## config.mk

```make
export PLATFORM = asap7
export DESIGN_NAME = hazard_unit_flat
export DESIGN_NICKNAME = d
export VERILOG_FILES = /design/src/rtl/hazard_unit_pkg.sv /design/src/rtl/hazard_unit_if.sv /design/src/rtl/hazard_unit_mul_hold_fsm.sv /design/src/rtl/hazard_unit.sv /design/src/flat_wrapper.sv
export SDC_FILE = /design/constraint.sdc
export NUM_CORES = 1
export LEC_CHECK = 0
export BUFFER_PORTS_ARGS = -buffer_cell BUFx2_ASAP7_75t_R
export CORE_UTILIZATION = 50
export CORNER = TC
export DETAILED_ROUTE_END_ITERATION = 12
export PLACE_DENSITY_LB_ADDON = 0.1
export SKIP_LAST_GASP = 1
export SLEW_MARGIN = 20
export SYNTH_ARGS = -nofsm -noshare
export SYNTH_HDL_FRONTEND = slang
export SYNTH_SLANG_ARGS = --single-unit
```

## constraint.sdc

```tcl
# times in ps, capacitances in fF
create_clock -name clk -period 434 [get_ports clk]
set_input_delay 21.7 -clock clk [delete_from_list [all_inputs] [get_ports clk]]
set_output_delay 21.7 -clock clk [all_outputs]
set_load 3 [all_outputs]
```

## src/rtl/hazard_unit_pkg.sv

```systemverilog
// Shared definitions for the hazard unit.
//   - Forwarding mux select encodings driven on ForwardAE/ForwardBE.
//   - Multiply-hold FSM state codes.
//   - fwd_sel(): forwarding priority function shared by both source operands.
package hazard_unit_pkg;

  localparam logic [1:0] FWD_RF  = 2'b00;  // operand from register file
  localparam logic [1:0] FWD_WB  = 2'b01;  // operand from ResultW
  localparam logic [1:0] FWD_MEM = 2'b10;  // operand from ALUOutM

  // r15 is the PC; its value never travels through the forwarding paths.
  localparam logic [3:0] REG_PC = 4'd15;

  typedef enum logic {
    MS_IDLE = 1'b0,
    MS_BUSY = 1'b1
  } mul_state_e;

  // The Memory stage holds the younger result, so it wins over Writeback.
  function automatic logic [1:0] fwd_sel(input logic [3:0] ra,
                                         input logic       reg_write_m,
                                         input logic [3:0] wa_m,
                                         input logic       reg_write_w,
                                         input logic [3:0] wa_w);
    logic [1:0] sel;
    sel = FWD_RF;
    if (reg_write_m && (ra == wa_m) && (wa_m != REG_PC)) begin
      sel = FWD_MEM;
    end else if (reg_write_w && (ra == wa_w) && (wa_w != REG_PC)) begin
      sel = FWD_WB;
    end
    return sel;
  endfunction

endpackage

```

## src/rtl/hazard_unit_if.sv

```systemverilog
// Bundle of signals between the pipeline (controller + datapath) and the
// hazard unit.
//   master : pipeline side - drives register addresses and stage-qualified
//            control, receives stall/flush/forward controls.
//   slave  : hazard unit side.
// CNT_W sizes the StallCycles performance counter.
interface hazard_unit_if #(
  parameter int CNT_W = 16
);

  logic [3:0]       RA1D;
  logic [3:0]       RA2D;
  logic [3:0]       RA1E;
  logic [3:0]       RA2E;
  logic [3:0]       WA3E;
  logic [3:0]       WA3M;
  logic [3:0]       WA3W;
  logic             RegWriteM;
  logic             RegWriteW;
  logic             MemtoRegE;
  logic             MulOpE;
  logic             PCWrPendingF;
  logic             PCSrcW;
  logic             BranchTakenD;

  logic [1:0]       ForwardAE;
  logic [1:0]       ForwardBE;
  logic             StallF;
  logic             StallD;
  logic             StallE;
  logic             FlushD;
  logic             FlushE;
  logic             FlushM;
  logic             MulBusy;
  logic [CNT_W-1:0] StallCycles;

  modport master (
    output RA1D, RA2D, RA1E, RA2E, WA3E, WA3M, WA3W,
    output RegWriteM, RegWriteW, MemtoRegE, MulOpE,
    output PCWrPendingF, PCSrcW, BranchTakenD,
    input  ForwardAE, ForwardBE, StallF, StallD, StallE,
    input  FlushD, FlushE, FlushM, MulBusy, StallCycles
  );

  modport slave (
    input  RA1D, RA2D, RA1E, RA2E, WA3E, WA3M, WA3W,
    input  RegWriteM, RegWriteW, MemtoRegE, MulOpE,
    input  PCWrPendingF, PCSrcW, BranchTakenD,
    output ForwardAE, ForwardBE, StallF, StallD, StallE,
    output FlushD, FlushE, FlushM, MulBusy, StallCycles
  );

endinterface

```

## src/rtl/hazard_unit_mul_hold_fsm.sv

```systemverilog
// Multi-cycle multiply hold. Keeps a multiply in Execute for MUL_CYCLES
// cycles by raising mul_stall_o for the first MUL_CYCLES-1 of them.
// Ports:
//   clk, reset   : clock, synchronous active-high reset
//   mul_op_i     : valid multiply in Execute
//   mul_stall_o  : hold request (combinational from state)
module hazard_unit_mul_hold_fsm
  import hazard_unit_pkg::*;
#(
  parameter int MUL_CYCLES = 3
) (
  input  logic clk,
  input  logic reset,
  input  logic mul_op_i,
  output logic mul_stall_o
);

  localparam bit HOLD_EN = (MUL_CYCLES > 1);
  localparam int CW      = (MUL_CYCLES > 2) ? $clog2(MUL_CYCLES) : 1;
  localparam int LOAD_I  = (MUL_CYCLES > 1) ? (MUL_CYCLES - 2) : 0;
  localparam logic [CW-1:0] CNT_LOAD = LOAD_I[CW-1:0];

  mul_state_e    state_q, state_d;
  logic [CW-1:0] cnt_q, cnt_d;

  always_ff @(posedge clk) begin
    if (reset) begin
      state_q <= MS_IDLE;
      cnt_q   <= '0;
    end else begin
      state_q <= state_d;
      cnt_q   <= cnt_d;
    end
  end

  always_comb begin
    state_d     = state_q;
    cnt_d       = cnt_q;
    mul_stall_o = 1'b0;
    unique case (state_q)
      MS_IDLE: begin
        if (HOLD_EN && mul_op_i) begin
          mul_stall_o = 1'b1;
          cnt_d       = CNT_LOAD;
          state_d     = MS_BUSY;
        end
      end
      MS_BUSY: begin
        // cnt==0 is the release cycle: the multiply advances to M and
        // mul_op_i is ignored so the same instruction cannot retrigger.
        if (cnt_q != '0) begin
          mul_stall_o = 1'b1;
          cnt_d       = cnt_q - CW'(1);
        end else begin
          state_d = MS_IDLE;
        end
      end
      default: begin
        state_d = MS_IDLE;
      end
    endcase
  end

endmodule

```

## src/rtl/hazard_unit.sv

```systemverilog
// Pipeline hazard unit: operand forwarding, load-use interlock, branch /
// PC-write flushes, multi-cycle multiply hold and a saturating count of
// fetch-stall cycles.
// Ports:
//   clk, reset : clock, synchronous active-high reset
//   hz         : hazard_unit_if.slave - addresses and stage-qualified
//                control in; ForwardAE/BE, Stall F/D/E, Flush D/E/M,
//                MulBusy and StallCycles out.
// While reset is high every stall/flush output is 0 and forwarding selects
// the register file.
module hazard_unit
  import hazard_unit_pkg::*;
#(
  parameter int MUL_CYCLES = 3,
  parameter int CNT_W      = 16
) (
  input  logic          clk,
  input  logic          reset,
  hazard_unit_if.slave  hz
);

  logic             mul_stall;
  logic             ldr_stall;
  logic [1:0]       fwd_a, fwd_b;
  logic             stall_f, stall_d, stall_e;
  logic             flush_d, flush_e, flush_m, mul_busy;
  logic [CNT_W-1:0] StallCycles_q, StallCycles_d;

  hazard_unit_mul_hold_fsm #(
    .MUL_CYCLES (MUL_CYCLES)
  ) u_mul_hold_fsm (
    .clk         (clk),
    .reset       (reset),
    .mul_op_i    (hz.MulOpE),
    .mul_stall_o (mul_stall)
  );

  assign ldr_stall = hz.MemtoRegE && ((hz.RA1D == hz.WA3E) || (hz.RA2D == hz.WA3E));

  always_comb begin
    fwd_a    = FWD_RF;
    fwd_b    = FWD_RF;
    stall_f  = 1'b0;
    stall_d  = 1'b0;
    stall_e  = 1'b0;
    flush_d  = 1'b0;
    flush_e  = 1'b0;
    flush_m  = 1'b0;
    mul_busy = 1'b0;
    if (!reset) begin
      fwd_a = fwd_sel(hz.RA1E, hz.RegWriteM, hz.WA3M, hz.RegWriteW, hz.WA3W);
      fwd_b = fwd_sel(hz.RA2E, hz.RegWriteM, hz.WA3M, hz.RegWriteW, hz.WA3W);
      if (mul_stall) begin
        // Freeze F/D/E and bubble M. Branch and load-use decisions are
        // dropped here; they are re-evaluated once the multiply releases.
        mul_busy = 1'b1;
        stall_f  = 1'b1;
        stall_d  = 1'b1;
        stall_e  = 1'b1;
        flush_m  = 1'b1;
      end else begin
        stall_f = ldr_stall || hz.PCWrPendingF;
        stall_d = ldr_stall;
        flush_d = hz.PCWrPendingF || hz.PCSrcW || hz.BranchTakenD;
        flush_e = ldr_stall || hz.BranchTakenD;
      end
    end
  end

  always_comb begin
    StallCycles_d = StallCycles_q;
    if (stall_f && (StallCycles_q != '1)) begin
      StallCycles_d = StallCycles_q + CNT_W'(1);
    end
  end

  always_ff @(posedge clk) begin
    if (reset) begin
      StallCycles_q <= '0;
    end else begin
      StallCycles_q <= StallCycles_d;
    end
  end

  assign hz.ForwardAE   = fwd_a;
  assign hz.ForwardBE   = fwd_b;
  assign hz.StallF      = stall_f;
  assign hz.StallD      = stall_d;
  assign hz.StallE      = stall_e;
  assign hz.FlushD      = flush_d;
  assign hz.FlushE      = flush_e;
  assign hz.FlushM      = flush_m;
  assign hz.MulBusy     = mul_busy;
  assign hz.StallCycles = StallCycles_q;

endmodule

```

## src/flat_wrapper.sv

```systemverilog
// flat-port wrapper written by rule: the top's interface ports become plain ports
module hazard_unit_flat import hazard_unit_pkg::*;
#(
  parameter int MUL_CYCLES = 3,
  parameter int CNT_W      = 16
)
  (clk, reset, hz_RA1D, hz_RA2D, hz_RA1E, hz_RA2E, hz_WA3E, hz_WA3M, hz_WA3W, hz_RegWriteM, hz_RegWriteW, hz_MemtoRegE, hz_MulOpE, hz_PCWrPendingF, hz_PCSrcW, hz_BranchTakenD, hz_ForwardAE, hz_ForwardBE, hz_StallF, hz_StallD, hz_StallE, hz_FlushD, hz_FlushE, hz_FlushM, hz_MulBusy, hz_StallCycles);
  hazard_unit_if #(.CNT_W(CNT_W)) hz_i ();
  input  logic clk;
  input  logic reset;
  input wire logic [$bits(hz_i.RA1D)-1:0] hz_RA1D;
  input wire logic [$bits(hz_i.RA2D)-1:0] hz_RA2D;
  input wire logic [$bits(hz_i.RA1E)-1:0] hz_RA1E;
  input wire logic [$bits(hz_i.RA2E)-1:0] hz_RA2E;
  input wire logic [$bits(hz_i.WA3E)-1:0] hz_WA3E;
  input wire logic [$bits(hz_i.WA3M)-1:0] hz_WA3M;
  input wire logic [$bits(hz_i.WA3W)-1:0] hz_WA3W;
  input wire logic [$bits(hz_i.RegWriteM)-1:0] hz_RegWriteM;
  input wire logic [$bits(hz_i.RegWriteW)-1:0] hz_RegWriteW;
  input wire logic [$bits(hz_i.MemtoRegE)-1:0] hz_MemtoRegE;
  input wire logic [$bits(hz_i.MulOpE)-1:0] hz_MulOpE;
  input wire logic [$bits(hz_i.PCWrPendingF)-1:0] hz_PCWrPendingF;
  input wire logic [$bits(hz_i.PCSrcW)-1:0] hz_PCSrcW;
  input wire logic [$bits(hz_i.BranchTakenD)-1:0] hz_BranchTakenD;
  output wire logic [$bits(hz_i.ForwardAE)-1:0] hz_ForwardAE;
  output wire logic [$bits(hz_i.ForwardBE)-1:0] hz_ForwardBE;
  output wire logic [$bits(hz_i.StallF)-1:0] hz_StallF;
  output wire logic [$bits(hz_i.StallD)-1:0] hz_StallD;
  output wire logic [$bits(hz_i.StallE)-1:0] hz_StallE;
  output wire logic [$bits(hz_i.FlushD)-1:0] hz_FlushD;
  output wire logic [$bits(hz_i.FlushE)-1:0] hz_FlushE;
  output wire logic [$bits(hz_i.FlushM)-1:0] hz_FlushM;
  output wire logic [$bits(hz_i.MulBusy)-1:0] hz_MulBusy;
  output wire logic [$bits(hz_i.StallCycles)-1:0] hz_StallCycles;
  assign hz_i.RA1D = hz_RA1D;
  assign hz_i.RA2D = hz_RA2D;
  assign hz_i.RA1E = hz_RA1E;
  assign hz_i.RA2E = hz_RA2E;
  assign hz_i.WA3E = hz_WA3E;
  assign hz_i.WA3M = hz_WA3M;
  assign hz_i.WA3W = hz_WA3W;
  assign hz_i.RegWriteM = hz_RegWriteM;
  assign hz_i.RegWriteW = hz_RegWriteW;
  assign hz_i.MemtoRegE = hz_MemtoRegE;
  assign hz_i.MulOpE = hz_MulOpE;
  assign hz_i.PCWrPendingF = hz_PCWrPendingF;
  assign hz_i.PCSrcW = hz_PCSrcW;
  assign hz_i.BranchTakenD = hz_BranchTakenD;
  assign hz_ForwardAE = hz_i.ForwardAE;
  assign hz_ForwardBE = hz_i.ForwardBE;
  assign hz_StallF = hz_i.StallF;
  assign hz_StallD = hz_i.StallD;
  assign hz_StallE = hz_i.StallE;
  assign hz_FlushD = hz_i.FlushD;
  assign hz_FlushE = hz_i.FlushE;
  assign hz_FlushM = hz_i.FlushM;
  assign hz_MulBusy = hz_i.MulBusy;
  assign hz_StallCycles = hz_i.StallCycles;
  hazard_unit #(.MUL_CYCLES(MUL_CYCLES), .CNT_W(CNT_W)) u_core (.clk(clk), .reset(reset), .hz(hz_i));
endmodule
```

After elaboration in Yosys (flattened, before gate mapping) --
Cells that the tools add are included.
Cells by class: bitwise gates (word level) 1, add/subtract/negate cells 2, reductions and logical operators 17, mux-type cells 22, eq/ne operators 11
Operator list (count):
- 4-bit == test | 6
- 16-bit by 1-bit adder with 16-bit output (second input constant) | 1
- 16-bit inequality test (second input constant) | 1
- 1-bit two-way mux | 14
- 2-bit two-way mux | 6
- 1-bit logical AND | 10
- 4-bit inequality test (second input constant) | 2
- 1-bit logical OR | 5
- 2-bit one-hot mux with 2 select lines | 1
- 2-bit by 1-bit inequality test with 1-bit output (second input constant) | 1
- 2-bit inequality test (second input constant) | 1
- 1-bit one-hot mux with 2 select lines | 1
- 2-bit AND reduction | 1
- 2-bit nonzero test | 1
- 2-bit by 1-bit subtractor with 2-bit output (second input constant) | 1
- 1-bit inverter | 1
Storage, ports and cells: input bits 37, register bits after elaboration 19, output and inout bits 27

Depth between registers and ports, before layout --
Gate-level depths: netlist of run 1.
word-level depth 7, gate-level depth with buffers 8, gate-level depth less buffers 6

Cells and area by module --
Synthesis of run 1 repeated with hierarchy kept, for this count alone.
Unflattened totals: cells, all modules 173, area, all modules 21.666 um^2
By module, submodules not included:
- hazard_unit | area each 19.654 um^2, cells each 158, instances 1, sequential area each 4.666 um^2
- hazard_unit_mul_hold_fsm | area each 2.012 um^2, cells each 15, instances 1, sequential area each 0.875 um^2

Least setup slack after synthesis of run 1 --
Ideal clock, no wire load.
path type register to register, from reg u_core.StallCycles_q[0], in the netlist u_core.hz.StallCycles[0], to reg u_core.StallCycles_q[9], in the netlist u_core.hz.StallCycles[9], arrival time 322.4 ps, buffers on the path 2, slack 91.4 ps, setup time 20.2 ps, cell stages (with the launch flop) 9, required time 413.8 ps, cells stage by stage DFFHQNx1 OR5x1 OR4x1 OR3x1 OA211x2 BUFx6f BUFx12f NAND2x1 AND3x2
On the way: cells in the longest elaborated chain, start to end 2, elaborated cells on any way between the ends 3
RTL lines:
- start, declared | RTL line hazard_unit.sv:27 | logic [CNT_W-1:0] StallCycles_q, StallCycles_d;
- start signal, assigned | RTL line hazard_unit.sv:81 | StallCycles_q <= StallCycles_d;
- branches (longest 2 deep; another with 16-bit by 1-bit adder with 16-bit output)
Parallel ways; which one is timed is not known. A chain may end at the register's enable or synchronous reset.

Worst setup path in the final report of run 1 --
Ends and elaborated chain as after synthesis.

==> results of run 1 <==
## state kept, by name, indices dropped and copies added, names as in the netlist
name / cells
u_core.u_mul_hold_fsm.state_q: 1
u_core.u_mul_hold_fsm.cnt_q: 2
u_core.hz.StallCycles: 16
## per-layer routing
| metal | GRT usage | part of all wire | vias to the layer above | wire [um] |
|---|---|---|---|---|
| M7 | 0 | 0 | - | 0 |
| M2 | 0.134 | 0.34 | 823 | 136 |
| M6 | 0 | 0 | 0 | 0 |
| M4 | 0.0486 | 0.14 | 30 | 55 |
| M1 | - | - | 693 | - |
| M5 | 0.0365 | 0.057 | 0 | 23 |
| M3 | 0.156 | 0.46 | 96 | 187 |
## where the power goes
group | total [uW] | switching, uW | leakage [uW] | internal [uW]
Sequential | 54.1 | 1.22 | 0.00418 | 52.8
Combinational | 36.4 | 16.3 | 0.0189 | 20.1
Clock | 25.7 | 16.3 | 0.000273 | 9.43
## worst min-delay path, cell delays in order
cell and delay (ps):
BUFx2 13, BUFx2 30, AOI21x1 13
## worst paths after layout
kind                                                 from                        end  slack, ps  depth (start not counted)
worst max-delay path             u_core.hz.StallCycles[0]   u_core.hz.StallCycles[9]         57                          6
worst min-delay path                                reset  u_core.hz.StallCycles[15]         16                          3
worst max register to register   u_core.hz.StallCycles[0]   u_core.hz.StallCycles[9]         57                          6
worst min register to register  u_core.hz.StallCycles[15]  u_core.hz.StallCycles[15]         56                          1
## placed cells by master (no fill, tap or decap), types with 3 or more instances in the layout
cell	netlist	routed
AO21x1	10	10
AND4x1	8	8
OA211x2	4	4
XOR2x2	8	8
OR3x1	10	10
BUFx2	5	68
OR4x1	3	3
OA21x2	5	5
AND3x1	11	11
DFFHQNx1	19	19
INVx1	30	30
NOR2x1	11	11
AND3x2	7	7
XNOR2x2	17	17
AND2x2	3	3
OR2x2	4	4
NAND2x1	8	8
## cells by family (layout without fill, tap and decap cells)
| logic type | Yosys count | in the layout |
|---|---|---|
| xor+xnor | 25 | 25 |
| compound gates | 26 | 26 |
| buf+inv | 38 | 99 |
| simple gates | 67 | 67 |
| flops | 19 | 19 |
## final cells by class
| class | count | area [um^2] |
|---|---|---|
| fillers | 239 | 13.6 |
| multi-input cells | 118 | 13.1 |
| flip-flops and latches | 19 | 5.54 |
| repair buffers | 65 | 4.75 |
| well taps | 46 | 1.34 |
| inverters | 30 | 1.31 |
| clock buffers | 4 | 0.292 |
## through the flow
step	worst slack (ps)	hold slack (ps)	total power [uW]	utilization	std cells
2_1_floorplan	91.4	49.9	83.9	-	175
3_3_place_gp	66.7	54.9	92.3	0.651	277
3_5_place_dp	62.3	55.5	92.8	0.651	277
4_1_cts	60.7	0.441	116	0.658	281
5_1_grt	47.9	14.1	120	0.660	282
6_report	57.0	15.8	116	0.660	282
## what timing repair did
action                                  4_1_cts  5_1_grt
endpoints found under the setup margin        0        0
hold endpoints to repair                      0        1
hold buffers                                  0        1
==> summary.md, run 1 <==
| Metric | Value |
|---|---|
| CP top delay family | `simple AND/OR/NAND/NOR gates` |
| Crit-path max cell delay | `72 ps` |
| Top-area cell type share of the netlist area | `0.265` |
| Die Ht | `8.46 um` |
| Clk_skew | `roughly 5 ps` |
| Combinational family with the most area after synthesis | `simple AND/OR/NAND/NOR gates` |
| CP Cell Sequence | `OR5x1 > OR4x1 > OR3x1 > OA211x2 > NAND2x1 > AND3x2` |
| Maximum vdd drop | `1270 uV` |
| Number of detailed-route iterations in the first pass | `2` |
| CP Class | `flip-flop to flip-flop` |
| Die Wd | `8.46 um` |
| Pleak | `roughly 0.023 uW` |
| Outcome | `finished, final reports clean` |
| Final WL | `roughly 400 um` |
| CTS tree | `built` |
| Crit path buf inv count | `0` |
| Vias | `~1.6k` |
| Syn Area/Cell | `0.119 um^2` |
| Diodes inserted | `0` |
| DR WL/cell | `~1.4 um` |
| Distinct cells, synth | `25` |
| Post-CTS Setup Inserts | `0` |
| Sum Neg Setup Slack | `0 ps` |
| Cells after Synth | `between 150 and 200` |
| Final Max Slew Viols | `0` |
| First-pass GRT wire length | `696 um` |
| Post-cts gate resize count | `0` |
| I/O Buffers | `between 60 and 70` |
| Critical-path top delay cell | `DFFHQNx1` |
| Initial drt markers | `12` |
| Most frequent cells after synthesis | `30 x INVx1, 19 x DFFHQNx1, 17 x XNOR2x2` |
| Area Growth Syn to Fin | `26.2%` |
| Slew headroom | `0.660` |
| Area leader, netlist | `DFFHQNx1` |
| Clock latency on the worst-skew pair | `roughly 47 ps` |
| CTS max path bufs | `2` |
| Clk slew on worst S/H paths | `about 35 ps` |
| Synthesized flop and latch total | `19` |
| Fin. Hold Viols | `0` |
| Sequential share of the synthesized area | `0.265` |
| Die ar. | `~72 um^2` |
| CTS H-Tree Depth | `1` |
| Placed Area | `about 26 um^2` |
| Remaining Overflow, GRT | `0` |
| CTS sink cnt | `19` |
| Worst setup SP type | `flip-flop` |
| Top-count cell post-synth | `INVx1` |
| Nets@finish | `~270` |
| Transition time of the tightest slew-check pin | `between 100 and 150 ps` |
| TritonCTS buffer count | `3` |
| Setup violators final | `0` |
| Post-layout min period | `~380 ps` |
| Period utilization | `0.869` |
| Vias in the first global route | `1,779` |
| Adder-cell share of the synthesized area | `0` |
| Initial core utilization | `0.523` |
| FMAX | `~2.7 GHz` |
| Required @ worst endpoint | `around 470 ps` |
| Hold crit path type | `input pin to flip-flop` |
| Detailed-route DRC error count | `0` |
| Maxcap violations | `0` |
| Vias/cell | `~5.8` |
| Critical Path End Type | `flip-flop` |
| Root Buffer | `BUFx2` |
| Share of layout cells above drive strength 1 | `0.513` |
| PwrDens | `between 4000 and 5000 nW/um^2` |
| GPL Wtd Cong | `between 0.5 and 0.6` |
| Simple-gate share of the synthesized area | `0.297` |
| Asr flop ratio synth | `0` |
| Compound-cell area share of the yosys netlist | `0.138` |
| CP arrival | `411 ps` |
| Core area | `approximately 40 um^2` |
| Largest cells by area after synthesis | `DFFHQNx1 27%, XNOR2x2 13%, INVx1 6.3%` |
| IO Pins | `64` |
| Post-route ant nets | `0` |
| Design area | `about 26 um^2` |
| Pin count of the biggest net entering global routing | `24` |
| CP max FO | `23` |
| FP Rows | `23` |
| Mapped Area | `roughly 21 um^2` |
| Post-synthesis net count | `approximately 210` |
| Post-synthesis xor/xnor area fraction | `0.192` |
| Syn. warnings | `1` |
| Global Route Usage Sum | `0.0762` |
| Placed wire-length estimate | `roughly 350 um` |
| Most used DFF post-synth | `DFFHQNx1` |
| RSZ-0062 raised after global routing | `no` |
(Power assumes the default switching activity.)
==> run 2: changes to the inputs <==
--- a/config.mk
+++ b/config.mk
@@ -8,7 +8,9 @@
 export BUFFER_PORTS_ARGS = -buffer_cell BUFx2_ASAP7_75t_R
 export CORE_UTILIZATION = 50
 export CORNER = TC
+export CTS_CLUSTER_DIAMETER = 8
 export DETAILED_ROUTE_END_ITERATION = 12
+export GPL_TIMING_DRIVEN = 0
 export PLACE_DENSITY_LB_ADDON = 0.1
 export SKIP_LAST_GASP = 1
 export SLEW_MARGIN = 20
==> summary.md, run 2 (synthesis results as in run 1) <==
| Metric | Value |
|---|---|
| Outcome | `finished, final reports clean` |
| CTS H-Tree Depth | `1 (unchanged)` |
| RSZ-0062 raised after global routing | `no` |
| Worst setup SP type | `flip-flop` |
| Vias | `1,636 (-0.37%)` |
| Post-CTS Hold Buffers | `0 (unchanged)` |
| Area Growth Syn to Fin | `29.5%` |
| Pin count of the biggest net entering global routing | `11 (-54%)` |
| Required @ worst endpoint | `468 ps (about the same)` |
| R2r endpoint | `u_core.hz.StallCycles[9]` |
| IO Pins | `64 (unchanged)` |
| Clk slew on worst S/H paths | `34 ps (about the same)` |
| Remaining Overflow, GRT | `0 (unchanged)` |
| Hold crit path type | `input pin to flip-flop` |
| TritonCTS buffer count | `3 (unchanged)` |
| Global Route Usage Sum | `0.0744 (-0.00180)` |
| Root Buffer | `BUFx2` |
| Clk_skew | `4.57 ps (-0.385 ps)` |
| Filler Cell Count | `221 (-7.5%)` |
| CP arrival | `399 ps (-13 ps)` |
| Layout Utilization | `0.677 (+0.0172)` |
| Most common cell after layout, fill and taps aside | `BUFx2` |
| Fin. Hold Viols | `0 (unchanged)` |
| Max reg flops | `16 (unchanged)` |
| FMAX | `2.74 GHz (+3.3%)` |
| Slew headroom | `0.828 (+0.168)` |
| Die Ht | `8.46 um (unchanged)` |
| Share of layout cells above drive strength 1 | `0.523 (+0.0101)` |
| Final WL | `403 um (-0.25%)` |
| Maximum vdd drop | `1540 uV (+21%)` |
| Design area | `27.0 um^2 (+2.6%)` |
| Vias/cell | `5.70 (-2.1%)` |
| Nets@finish | `279 (+1.8%)` |
| Sum Neg Setup Slack | `0 ps (unchanged)` |
| Crit path to | `u_core.hz.StallCycles[9]` |
| CTS sink cnt | `19 (unchanged)` |
| Worst setup margin | `69.2 ps (+12.2 ps)` |
| PwrDens | `4400 nW/um^2 (-0.27%)` |
| Period utilization | `0.841 (-0.0280)` |
| Clock latency on the worst-skew pair | `46 ps (about the same)` |
| Placed Area | `26.7 um^2 (+2.9%)` |
| Critical Path End Type | `flip-flop` |
| Core area | `39.9 um^2 (unchanged)` |
| I/O Buffers | `62 (-1.6%)` |
| Crit path from | `u_core.hz.StallCycles[0]` |
| Initial drt markers | `5 (-7)` |
| Post-CTS Setup Inserts | `0 (unchanged)` |
| Initial core utilization | `0.523 (unchanged)` |
| DP Worst Slack | `73.1 ps (+10.8 ps)` |
| Maxcap violations | `0 (unchanged)` |
| Die ar. | `71.6 um^2 (unchanged)` |
| DR WL/cell | `1.40 um (-2.0%)` |
| CP Class | `flip-flop to flip-flop` |
| Diodes inserted | `0 (unchanged)` |
| Pleak | `0.0243 uW (+4.2%)` |
| CP max FO | `10 (-57%)` |
| Placed wire-length estimate | `342 um (-2.5%)` |
| Number of detailed-route iterations in the first pass | `2 (unchanged)` |
| Die Wd | `8.46 um (unchanged)` |
| Post-route ant nets | `0 (unchanged)` |
| Commonest non-fill, non-tap cells in the layout | `71 x BUFx2, 30 x INVx1, 19 x DFFHQNx1` |
| GPL Wtd Cong | `0.510 (+1.2%)` |
| CTS max path bufs | `2 (unchanged)` |
| Post-cts gate resize count | `0 (unchanged)` |
| Post-layout min period | `365 ps (-12.2 ps)` |
| CTS tree | `built` |
| Worst r2r path cells | `8 (+2)` |
| Detailed-route DRC error count | `0 (unchanged)` |
| Transition time of the tightest slew-check pin | `54.9 ps (-53.9 ps)` |
| Worst R2R Setup Slack | `69 ps (+12 ps)` |
| Final Max Slew Viols | `0 (unchanged)` |
| FP Rows | `23 (unchanged)` |
| First-pass GRT wire length | `682 um (-2.0%)` |
| Vias in the first global route | `1,711 (-3.8%)` |
| Total power | `119 uW (+2.3%)` |
| Critical R2R Launch | `u_core.hz.StallCycles[0]` |
| Setup violators final | `0 (unchanged)` |
run 2: per-layer routing:
layer	part of all wire	track usage	wire, um
M7	0	0	0
M3	0.44	0.137	178
M4	0.13	0.0480	54
M5	0.062	0.0321	25
M2	0.36	0.150	144
M6	0	0	0
run 2: worst max-delay path: stages (launching register included):
cell and delay [ps]:
DFFHQNx1 74, OR5x1 64, OR4x1 54, OR3x1 33
OA211x2 37, BUFx6f 22, BUFx12f 21, NAND2x1 16
AND3x2 29
run 2: worst min path at each step:
stage                     startpoint                   endpoint  slack, ps  cells after the start
after CTS                      reset  u_core.hz.StallCycles[15]          2                      2
after global placement         reset  u_core.hz.StallCycles[15]         56                      2
after detailed placement       reset  u_core.hz.StallCycles[15]         57                      2
after floorplan                reset  u_core.hz.StallCycles[15]         50                      2
final                          reset  u_core.hz.StallCycles[15]          2                      2
after global routing           reset  u_core.hz.StallCycles[15]          3                      2
run 2: where the power goes:
part           internal (uW)  switching (uW)  total, uW  leakage (uW)
logic                   22.5            16.8       39.3        0.0199
clock network           9.43            16.0       25.4      0.000273
registers               52.8            1.31       54.1       0.00418
total                   84.8            34.1        119        0.0243
run 2: layout make-up:
cell class              count  area, um^2  share of cell area
inverters                  30        1.31              0.0485
repair buffers             62        4.52               0.167
flip-flops and latches     19        5.54               0.205
plain buffers               8       0.919              0.0340
well taps                  46        1.34              0.0496
clock buffers               4       0.292              0.0108
multi-input cells         118        13.1               0.485
run 2: stage by stage:
stage | instances | hold WS, ps
2_1_floorplan | 175 | 49.9
4_1_cts | 287 | 2.35
3_3_place_gp | 283 | 55.5
3_5_place_dp | 283 | 56.6
5_1_grt | 287 | 3.01
6_report | 287 | 2.36
==> run 3: changes to the inputs <==
==> constraint.sdc (replaced) <==
# times in ps, capacitances in fF
create_clock -name clk -period 370 [get_ports clk]
set_input_delay 18.5 -clock clk [delete_from_list [all_inputs] [get_ports clk]]
set_output_delay 18.5 -clock clk [all_outputs]
set_load 3 [all_outputs]
==> summary.md, run 3 (synthesis results as in run 1) <==
| Metric | Value |
|---|---|
| Clk slew on worst S/H paths | `35 ps (about the same)` |
| Number of detailed-route iterations in the first pass | `2 (unchanged)` |
| Sum Neg Setup Slack | `0 ps (unchanged)` |
| Initial core utilization | `0.523 (unchanged)` |
| Sequential power share | `0.448 (-0.007)` |
| DR WL/cell | `1.40 um (-0.54%)` |
| Wire length on M2 | `145 um (+0.69%)` |
| Commonest non-fill, non-tap cells in the layout | `72 x BUFx2, 30 x INVx1, 19 x DFFHQNx1` |
| Initial drt markers | `5 (unchanged)` |
| Clk_skew | `4.70 ps (+0.129 ps)` |
| Global Route Usage Sum | `0.0746 (+0.000210)` |
| RSZ-0062 raised after global routing | `no` |
| Die Ht | `8.46 um (unchanged)` |
| CTS H-Tree Depth | `1 (unchanged)` |
| Period utilization | `0.979 (+0.138)` |
| Share of layout cells above drive strength 1 | `0.529 (+0.00587)` |
| Area Growth Syn to Fin | `30.7%` |
| CP arrival | `396 ps (-3 ps)` |
| CTS max path bufs | `2 (unchanged)` |
| DR WL M3 | `180 um (+1.1%)` |
| FMAX | `2.76 GHz (+0.75%)` |
| Filler Cell Count | `219 (-0.90%)` |
| Root Buffer | `BUFx2` |
| Diodes inserted | `0 (unchanged)` |
| Switch Pwr | `40.4 uW (+18%)` |
| Hold crit path type | `input pin to flip-flop` |
| Required @ worst endpoint | `404 ps (-64 ps)` |
| Design area | `27.3 um^2 (+0.92%)` |
| Max reg flops | `16 (unchanged)` |
| Switch share | `0.286 (-0.000293)` |
| CTS tree | `built` |
| Placed Area | `26.7 um^2 (unchanged)` |
| Post-layout min period | `362 ps (-2.71 ps)` |
| Slew headroom | `0.829 (about the same)` |
| Transition time of the tightest slew-check pin | `54.8 ps (-0.0739 ps)` |
| CTS sink cnt | `19 (unchanged)` |
| FP Rows | `23 (unchanged)` |
| GPL Wtd Cong | `0.510 (unchanged)` |
| Final Max Slew Viols | `0 (unchanged)` |
| First-pass GRT wire length | `685 um (+0.44%)` |
| Post-route ant nets | `0 (unchanged)` |
| Die ar. | `71.6 um^2 (unchanged)` |
| Core area | `39.9 um^2 (unchanged)` |
| Maxcap violations | `0 (unchanged)` |
| Placed wire-length estimate | `342 um (unchanged)` |
| Critical Path End Type | `flip-flop` |
| CP Class | `flip-flop to flip-flop` |
| Worst setup SP type | `flip-flop` |
| Most common cell after layout, fill and taps aside | `BUFx2` |
| Fin. Hold Viols | `0 (unchanged)` |
| Final WL | `405 um (+0.50%)` |
| Setup violators final | `0 (unchanged)` |
| Sequential cell area | `5.54 um^2 (unchanged)` |
| TritonCTS buffer count | `3 (unchanged)` |
| I/O Buffers | `62 (unchanged)` |
| Remaining Overflow, GRT | `0 (unchanged)` |
| Vias/cell | `5.68 (-0.31%)` |
| Pin count of the biggest net entering global routing | `11 (unchanged)` |
| Die Wd | `8.46 um (unchanged)` |
| Outcome | `finished, final reports clean` |
| Maximum vdd drop | `1810 uV (+18%)` |
| Area occupied by multi-input gates | `13.1 um^2 (unchanged)` |
| Pint | `101 uW (+19%)` |
| Vias | `1,648 (+0.73%)` |
| M4 WL | `55 um (+1.9%)` |
| Pleak | `0.0247 uW (+1.4%)` |
| Nets@finish | `282 (+1.1%)` |
| Detailed-route DRC error count | `0 (unchanged)` |
| IO Pins | `64 (unchanged)` |
| Clock latency on the worst-skew pair | `46 ps (about the same)` |
| CP max FO | `10 (unchanged)` |
| Clock power share | `0.212 (-0.002)` |
| Combinational power share | `0.340 (+0.009)` |
| Vias in the first global route | `1,723 (+0.70%)` |
| PwrDens | `5170 nW/um^2 (+17%)` |
## run 3: area by class of cell
type                            count  share of cell area
Multi-Input combinational cell    118               0.480
Clock buffer                        4              0.0107
Timing Repair Buffer               65               0.175
Sequential cell                    19               0.203
Tap cell                           46              0.0492
Inverter                           30              0.0481
Buffer                              8              0.0337
## run 3: final timing paths
path	start	to	slack, ps	cells past startpoint
worst min register to register	u_core.hz.StallCycles[8]	u_core.hz.StallCycles[8]	56	1
worst min-delay path	hz_MulOpE	u_core.u_mul_hold_fsm.cnt_q[0]	13	3
worst max-delay path	u_core.hz.StallCycles[1]	u_core.hz.StallCycles[9]	8	8
worst max register to register	u_core.hz.StallCycles[1]	u_core.hz.StallCycles[9]	8	8
## run 3: timing repair
action                     4_1_cts  5_1_grt
hold buffers                     1        0
setup endpoints to repair        0        5
hold endpoints to repair         1        0
setup buffers                    0        2
gates resized for setup          0        0
## run 3: worst max-delay path: stages, from the launching register on
cell	delay, ps
DFFHQNx1	70
OR5x1	66
OR4x1	54
OR3x1	33
OA211x2	37
BUFx6f	22
BUFx12f	21
NAND2x1	16
AND3x2	29
## run 3: per-stage QoR
step	power, uW	hold slack (ps)	util	std cells	setup WS (ps)
CTS	140	12.3	0.679	288	6.36
finish	141	13.0	0.684	290	7.88
global route	145	11.5	0.684	290	0.112
detailed placement	113	53.4	0.670	283	9.11
global placement	112	52.3	0.670	283	8.91
floorplan	98.4	46.7	-	175	27.4
## run 3: power groups by stage
stage	Sequential (uW)	Clock (uW)	Combinational, uW
2_1_floorplan	66.0	0	32.4
3_3_place_gp	66.2	0	46.1
3_5_place_dp	66.2	0	46.4
4_1_cts	63.5	30.2	46.6
5_1_grt	63.2	31.4	50.1
6_report	63.1	29.8	48.0
## run 3: metal layers
layer / GRT usage / up-vias / part of all wire
M7: 0 / - / 0
M4: 0.0480 / 27 / 0.14
M6: 0 / 0 / 0
M2: 0.150 / 814 / 0.36
M3: 0.139 / 98 / 0.44
M5: 0.0302 / 0 / 0.059
M1: - / 709 / -
